File: config.mk
export PLATFORM = asap7
export DESIGN_NAME = level_ctrl
export DESIGN_NICKNAME = d
export VERILOG_FILES = /design/src/rtl/level_ctrl.sv
export SDC_FILE = /design/constraint.sdc
export NUM_CORES = 1
export LEC_CHECK = 0
export ABC_AREA = 1
export BUFFER_PORTS_ARGS = -buffer_cell BUFx2_ASAP7_75t_R
export CAP_MARGIN = 20
export CELL_PAD_IN_SITES_DETAIL_PLACEMENT = 1
export CELL_PAD_IN_SITES_GLOBAL_PLACEMENT = 1
export CORE_MARGIN = 1.2
export CORE_UTILIZATION = 45
export CORNER = BC
export DETAILED_ROUTE_END_ITERATION = 10
export PLACE_DENSITY_LB_ADDON = 0.1
export SYNTH_ARGS = -nofsm -noshare
export SYNTH_HDL_FRONTEND = slang
export SYNTH_SLANG_ARGS = --single-unit
File: constraint.sdc
# times in ps, capacitances in fF
create_clock -name clk_lf -period 320 [get_ports clk_lf]
set_input_delay 32 -clock clk_lf [delete_from_list [all_inputs] [get_ports clk_lf]]
set_output_delay 32 -clock clk_lf [all_outputs]
set_load 1 [all_outputs]
File: src/rtl/level_ctrl.sv
// level_ctrl: game difficulty level FSM with hit counting, miss hold-off and game-clock tick extraction
//   clk_lf    in   system clock
//   btnC_n    in   asynchronous active-low reset
//   clk_game  in   divided game clock, asynchronous, treated as data
//   start     in   one-cycle pulse, begins a game from IDLE
//   hit       in   one-cycle pulse, paddle hit
//   miss      in   one-cycle pulse, missed ball
//   level     out  difficulty level 0..3 (registered)
//   level_up  out  one-cycle pulse when level increases (registered)
//   freeze    out  high while in HOLD (registered)
//   game_tick out  one-cycle pulse per clk_game rising edge
//   state     out  FSM state: IDLE=00, PLAY=01, HOLD=10
module level_ctrl #(
    parameter int HITS_PER_LEVEL = 4,
    parameter int HOLD_TICKS     = 3,
    parameter int DROP_ON_MISS   = 1
) (
    input  logic       clk_lf,
    input  logic       btnC_n,
    input  logic       clk_game,
    input  logic       start,
    input  logic       hit,
    input  logic       miss,
    output logic [1:0] level,
    output logic       level_up,
    output logic       freeze,
    output logic       game_tick,
    output logic [1:0] state
);
    typedef enum logic [1:0] {IDLE = 2'b00, PLAY = 2'b01, HOLD = 2'b10} state_t;

    state_t     state_q, state_d;
    logic [1:0] level_q, level_d;
    logic       level_up_q, level_up_d;
    logic       freeze_q;
    logic [3:0] hit_cnt_q, hit_cnt_d;
    logic [3:0] hold_cnt_q, hold_cnt_d;
    logic [2:0] sync_q;

    // two synchronizer stages plus an edge-detect stage
    assign game_tick = sync_q[1] & ~sync_q[2];

    always_comb begin
        state_d    = state_q;
        level_d    = level_q;
        level_up_d = 1'b0;
        hit_cnt_d  = hit_cnt_q;
        hold_cnt_d = hold_cnt_q;
        case (state_q)
            IDLE: begin
                level_d   = 2'd0;
                hit_cnt_d = 4'd0;
                if (start) state_d = PLAY;
            end
            PLAY: begin
                // a simultaneous hit is discarded: the miss wins
                if (miss) begin
                    state_d    = HOLD;
                    hit_cnt_d  = 4'd0;
                    hold_cnt_d = 4'(HOLD_TICKS);
                    if (DROP_ON_MISS == 1 && level_q != 2'd0) level_d = level_q - 2'd1;
                end else if (hit) begin
                    if (hit_cnt_q == 4'(HITS_PER_LEVEL - 1)) begin
                        hit_cnt_d = 4'd0;
                        if (level_q != 2'd3) begin
                            level_d    = level_q + 2'd1;
                            level_up_d = 1'b1;
                        end
                    end else begin
                        hit_cnt_d = hit_cnt_q + 4'd1;
                    end
                end
            end
            HOLD: begin
                if (game_tick) begin
                    hold_cnt_d = hold_cnt_q - 4'd1;
                    if (hold_cnt_q == 4'd1) state_d = PLAY;
                end
            end
            default: state_d = IDLE;
        endcase
    end

    always_ff @(posedge clk_lf or negedge btnC_n) begin
        if (!btnC_n) begin
            state_q    <= IDLE;
            level_q    <= 2'd0;
            level_up_q <= 1'b0;
            freeze_q   <= 1'b0;
            hit_cnt_q  <= 4'd0;
            hold_cnt_q <= 4'd0;
            sync_q     <= 3'd0;
        end else begin
            state_q    <= state_d;
            level_q    <= level_d;
            level_up_q <= level_up_d;
            // decoded from next state so freeze lines up with state
            freeze_q   <= (state_d == HOLD);
            hit_cnt_q  <= hit_cnt_d;
            hold_cnt_q <= hold_cnt_d;
            sync_q     <= {sync_q[1:0], clk_game};
        end
    end

    assign level    = level_q;
    assign level_up = level_up_q;
    assign freeze   = freeze_q;
    assign state    = state_q;
endmodule

==> impl_results.md, run 1 <==
* Critical Path AT at 152 ps
* DR top layer: M5
* Pin count of the biggest net entering global routing at 17
* CP max-delay cell: DFFASRHQNx1
* Worst path cell trace: INVx1, BUFx2
* Worst slew pin tran at 82.1 ps
* Final Cycle Share at 0.575
* Clock Latency Late Sink at 32 ps
* Hold Path Class: input port to asynchronous set/reset pin
* Die extent in x at 8.20 um
* Cell count after synthesis at 111
* Worst setup path class: register to output pin
* Effective utilization at floorplan at 0.490
* Synth area leader: DFFASRHQNx1
* Post-cts resize count at 0
* Final instance area at 18.0 sq um
* Seq/Total Area, Yosys at 0.400
* RSZ-0062 raised after global routing: no
* Via density at 5.27
* CP startpoint kind: register
* Final total power at 371 uW
* Filler Cell Count at 247
* Rows at 20
* Top Ports at 13
* Top FF cell, synth: DFFASRHQNx1
* Run status: completed
* GRT Total Usage at 0.0490
* GPL Wtd Cong at 0.453
* Distinct cells, synth at 27
* Worst Path Required at 288 ps
* Largest family of logic cells by synthesized area: simple AND/OR/NAND/NOR gates
* Residual DRC at 0
* Clk root buf: BUFx2
* Share of post-route cells with drive strength above 1 at 0.236
* IO buf count at 12
* Die footprint at 67.3 sq um
* Mapped Area at 15.1 sq um
* Placed inst area at 17.6 sq um
* Number of setup buffers added after CTS at 0
* DR WL M4 at 14 um
* Post-DRT Antenna Nets at 0
* Fin Clk Skew at 1.94 ps
* Worst VDD drop at 8.50 mV
* M3 routed wirelength at 121 um
* Worst-path clk slew at 21 ps
* Post-synthesis compound-gate area fraction at 0.172
* Area fraction of the dominant cell type after synthesis at 0.400
* DR WL/cell at 1.38 um
* Yosys warning count at 1
* Core Box Area at 30.9 sq um
* Nets at 147
* Post-DP HPWL at 199 um
* Overflow after GRT at 0
* Synth Register Bits at 16
* Fin crit period at 184 ps
* CP max FO at 9
* Antenna diodes at 0
* Synth-to-layout area growth at 19.0%
* Critical Path Max Stage Delay at 77 ps
* P_leak at 0.00830 uW
* Vias in the first global route at 971
* # H-tree levels at 1
* Vias at 948
* Simple-gate share of the synthesized area at 0.296
* Synth area leaders: DFFASRHQNx1 40%, NAND2x1 8.7%, OAI21x1 6.9%
* Final setup TNS at 0 ps
* Post-CTS Hold Fix Bufs at 1
* Register area at 6.07 sq um
* Chip height at 8.20 um
* Clk buf depth at 2
* M2 Routed Length at 106 um
* Slew HR at 0.743
* Hold slack at 1.83 ps
* Adder-Cell Fraction of Synth Area at 0
* Post-synth ARST share at 1.00
* Worst setup EP type: output pin
* Fmax at 5430 MHz
* Pins Over Slew Limit at 0
* Max Cap Viol at 0
* DR iter-0 viols at 10
* Post-synthesis average cell area at 0.136 sq um
* Setup violators final at 0
* XOR/XNOR Fraction of Synth Area at 0.0318
* First-pass GRT wire length at 423 um
* Multi-input gate area at 7.58 sq um
* Drt pass-1 iters at 2
* Final Hold Fails at 0
* Clock sinks at 16
* Detailed-route wire length at 248 um
* CTS tree: done
* PwrDens at 20600 nW/um^2
* CTS buffer count at 3
metrics by stage:
stage / std cells / worst slack, ps / utilization
final: 180 / 136 / 0.583
after global routing: 180 / 129 / 0.583
after CTS: 180 / 135 / 0.583
after detailed placement: 175 / 143 / 0.568
after global placement: 175 / 148 / 0.568
after floorplan: 126 / 176 / -
cells in the final DEF, fill, tap and decap left out, drive strengths merged:
| cell type | n |
|---|---|
| INV | 23 |
| BUF | 17 |
| NAND2 | 17 |
| DFFASRHQN | 16 |
| TIEHI | 16 |
| NOR2 | 11 |
| OAI21 | 9 |
| AO21 | 8 |
| NAND3 | 5 |
| AND3 | 3 |
| AOI21 | 3 |
| NOR3 | 2 |
| OA21 | 2 |
| XOR2 | 2 |
| OAI22 | 2 |
| AND4 | 1 |
| AND2 | 1 |
| XNOR2 | 1 |
| OR4 | 1 |
power breakdown:
group / switching, uW / leakage (uW) / total (uW) / internal, uW
clock: 25.0 / 0.000283 / 51.7 / 26.7
sequential: 35.6 / 0.00175 / 126 / 90.9
combinational: 113 / 0.00626 / 192 / 78.8
total: 174 / 0.00830 / 371 / 196
flip-flops by register name, summed over array words and instances (netlist names):
register    cells
hold_cnt_q      4
hit_cnt_q       4
state           1
level           2
level_up        1
freeze          1
sync_q          3
worst max-delay path: cells and delay by family (launching register included):
kind,cells,cell delay [ps]
flops,1,77
buf+inv,2,42
path summary, 6_finish.rpt:
path	from	to	slack, ps	depth (start not counted)
max reg2reg	freeze$_DFF_PN0_	level[1]$_DFFE_PN0P_	140	5
min	btnC_n	level[1]$_DFFE_PN0P_	2	1
min in group clk_lf	clk_game	sync_q[0]$_DFF_PN0_	8	2
min reg2reg	sync_q[0]$_DFF_PN0_	sync_q[1]$_DFF_PN0_	32	1
max in group asynchronous	btnC_n	hold_cnt_q[0]$_DFFE_PN0P_	306	1
max	freeze$_DFF_PN0_	freeze	136	2
cells in the mapped netlist, drive strengths merged (2+ instances only):
| master | instances |
|---|---|
| OAI22 | 2 |
| AOI21 | 3 |
| AND3 | 3 |
| XOR2 | 2 |
| OA21 | 2 |
| OAI21 | 9 |
| DFFASRHQN | 16 |
| AO21 | 8 |
| NAND3 | 5 |
| NOR3 | 2 |
| BUF | 3 |
| NAND2 | 17 |
| NOR2 | 11 |
| INV | 23 |
cell families (layout without fill, tap and decap cells):
family                    Yosys count  after routing
buffers and inverters              26             40
AOI/OAI and AO/OA                  24             24
other                               1             16
and+or+nand+nor                    41             41
DFF                                16             16
xor gates and xnor gates            3              3
metal layers:
| layer | vias up | GRT usage |
|---|---|---|
| M6 | 0 | 0 |
| M7 | - | 0 |
| M1 | 386 | - |
| M4 | 9 | 0.0183 |
| M3 | 28 | 0.0981 |
| M2 | 525 | 0.110 |
| M5 | 0 | 0.0133 |
final cells by class:
class,instances,share of cell area
Inverter,23,0.0647
Multi-Input combinational cell,68,0.421
Clock buffer,4,0.0218
Tap cell,40,0.0647
Sequential cell,16,0.337
Timing Repair Buffer,13,0.0526
Tie cell,16,0.0388
No activity file was read; power rests on OpenSTA's default activity.
==> run 2: changes to the inputs <==
- CORE_UTILIZATION: 45 -> 41
- clock period: 320 -> 160 ps (I/O delays scaled with it)
==> run 2 against run 1 <==
  * Sequential power increased by 79%
  * Global-route usage barely moved
  * Hold slack better by 1.9 ps
  * Clock skew increased by 0.64 ps
  * Clock power rose by 99%
  * First-iteration DRC count up 90%
  * Critical path depth grew 4
==> impl_results.md, run 2 (synthesized netlist as in run 1, its figures left out) <==
* Run status: completed
* Worst setup EP type: register
* Hold slack at 3.68 ps (+1.85 ps)
* First-pass GRT wire length at 434 um (+2.6%)
* Worst VDD drop at 6.85 mV (-19%)
* Psw at 354 uW (+100%)
* Detailed-route wire length at 250 um (+0.81%)
* IO buf count at 12 (unchanged)
* Post-DRT Antenna Nets at 0 (unchanged)
* Clk buf depth at 2 (unchanged)
* M2 Routed Length at 114 um (+7.5%)
* Worst slew pin tran at 53.6 ps (-28.5 ps)
* Fin Clk Skew at 2.58 ps (+0.642 ps)
* DR iter-0 viols at 19 (+9)
* Clock power frac at 0.132 (-0.008)
* PwrDens at 41200 nW/um^2 (+100%)
* Antenna diodes at 0 (unchanged)
* Nets at 156 (+6.1%)
* Clock Latency Late Sink at 33 ps (about the same)
* Sequential share of power at 0.291 (-0.050)
* M3 routed wirelength at 114 um (-5.8%)
* Die extent in x at 8.48 um (+3.4%)
* CP max FO at 5 (-4)
* Top Ports at 13 (unchanged)
* Logic gate share of total power at 0.577 (+0.058)
* Effective utilization at floorplan at 0.446 (-0.0444)
* Multi-input gate area at 7.58 sq um (unchanged)
* Register area at 6.07 sq um (unchanged)
* Vias at 975 (+2.8%)
* Commonest cells after routing, fill and taps aside: 19 x INVx1, 19 x BUFx2, 16 x DFFASRHQNx1, 16 x TIEHIx1, 15 x NAND2x1
* Critical Path Max Stage Delay at 58 ps (-20 ps)
* Residual DRC at 0 (unchanged)
* Pint at 424 uW (+120%)
* Pin count of the biggest net entering global routing at 17 (unchanged)
* DR WL/cell at 1.31 um (-5.0%)
* Overflow after GRT at 0 (unchanged)
* CP startpoint kind: register
* Critical Path AT at 174 ps (+22 ps)
* Via density at 5.10 (-3.1%)
* RSZ-0062 raised after global routing: no
* Placed inst area at 18.0 sq um (+2.3%)
* Post-DP HPWL at 201 um (+1.2%)
* # H-tree levels at 1 (unchanged)
* Final instance area at 18.9 sq um (+4.8%)
* Drt pass-1 iters at 2 (unchanged)
* Worst Path Required at 182 ps (-106 ps)
* GPL Wtd Cong at 0.485 (+7.1%)
* Final Hold Fails at 0 (unchanged)
* Setup violators final at 0 (unchanged)
* Max Cap Viol at 0 (unchanged)
* Final WS setup at 8.04 ps (-128 ps)
* Cell mode on critical path: NAND2x1
* Worst slack, placed at -2.39 ps (-145 ps)
* Worst path cell trace: INVx6, NAND2x1, NOR2x1, NAND2x1, AO21x1, NAND2x1
* Chip height at 8.48 um (+3.4%)
* Clock sinks at 16 (unchanged)
* Worst setup path class: register to register
* CTS tree: done
* Final Cycle Share at 0.950
* Slew HR at 0.832 (+0.0890)
* Fin crit period at 152 ps
* Rows at 21 (+5.0%)
* Share of post-route cells with drive strength above 1 at 0.282 (+0.0462)
* CP max-delay cell: DFFASRHQNx1
* Pins Over Slew Limit at 0 (unchanged)
* Fmax at 6580 MHz
* Die footprint at 71.9 sq um (+6.8%)
* Worst-path clk slew at 22 ps (about the same)
* Core Box Area at 34.0 sq um (+10%)
* Regs by FF count: hit_cnt_q (4), hold_cnt_q (4), sync_q (3)
* P_leak at 0.00906 uW (+9.2%)
* Filler Cell Count at 250 (+1.2%)
* Synth-to-layout area growth at 24.6%
* CTS buffer count at 3 (unchanged)
* Final setup TNS at 0 ps (unchanged)
* Clk root buf: BUFx2
* Vias in the first global route at 959 (-1.2%)
* DR WL M4 at 14 um (unchanged)
* Hold Path Class: input port to register
* GRT Total Usage at 0.0492 (+0.000195)
* Sw frac at 0.455 (-0.0147)
[run 2: cell count changes in the layout (fill, tap and decap cells not counted)]
| cell | previous run | this run |
|---|---|---|
| BUFx2 | 16 | 19 |
| BUFx6f | 0 | 1 |
| BUFx3 | 0 | 5 |
[run 2: stage by stage]
step / utilization / total power, uW / cells
5_1_grt: 0.556 / 813 / 191
4_1_cts: 0.553 / 779 / 190
3_3_place_gp: 0.529 / 657 / 181
3_5_place_dp: 0.529 / 663 / 181
6_report: 0.556 / 778 / 191
2_1_floorplan: - / 597 / 126
[run 2: final cells by class]
| class | count | area share |
|---|---|---|
| Clock buffer | 4 | 0.0208 |
| Timing Repair Buffer | 22 | 0.0927 |
| Tap cell | 42 | 0.0649 |
| Inverter | 23 | 0.0618 |
| Sequential cell | 16 | 0.321 |
| Tie cell | 16 | 0.0371 |
| Multi-Input combinational cell | 68 | 0.402 |
[run 2: critical path: cells and delay by family (launching register included)]
family	cells	cell delay [ps]
flops	1	58
simple gates	4	50
compound gates	1	17
buf+inv	1	14
[run 2: final timing paths]
kind | slack, ps | depth (start not counted) | startpoint | to
worst max-delay path | 8 | 6 | state[0]$_DFF_PN0_ | hit_cnt_q[1]$_DFFE_PN0P_
worst min-delay path | 4 | 3 | clk_game | sync_q[0]$_DFF_PN0_
worst max register to register | 8 | 6 | state[0]$_DFF_PN0_ | hit_cnt_q[1]$_DFFE_PN0P_
worst min register to register | 33 | 1 | sync_q[0]$_DFF_PN0_ | sync_q[1]$_DFF_PN0_
max in group asynchronous | 138 | 3 | btnC_n | hit_cnt_q[2]$_DFFE_PN0P_
min in group asynchronous | 9 | 3 | btnC_n | hold_cnt_q[3]$_DFFE_PN0P_
[run 2: power groups by stage]
stage / sequential [uW] / clock (uW) / combinational, uW
4_1_cts: 226 / 105 / 448
2_1_floorplan: 236 / 0 / 361
5_1_grt: 229 / 110 / 474
6_report: 226 / 103 / 449
3_3_place_gp: 239 / 0 / 418
3_5_place_dp: 240 / 0 / 423
[run 2: routing by layer]
| metal | share of wire | GRT usage | vias to the layer above |
|---|---|---|---|
| M2 | 0.46 | 0.121 | 536 |
| M5 | 0.028 | 0.0191 | 0 |
| M1 | - | - | 404 |
| M6 | 0 | 0 | 0 |
| M4 | 0.056 | 0.0148 | 8 |
| M7 | 0 | 0 | - |
| M3 | 0.46 | 0.0880 | 27 |
[run 2: timing repair]
| action | CTS | global route |
|---|---|---|
| hold buffers | 4 | 0 |
| pin swaps | 0 | 1 |
| gates cloned | 0 | 0 |
| hold endpoints to repair | 17 | 0 |
| gates resized for setup | 0 | 0 |
| endpoints found under the setup margin | 7 | 2 |
| setup buffers | 1 | 1 |
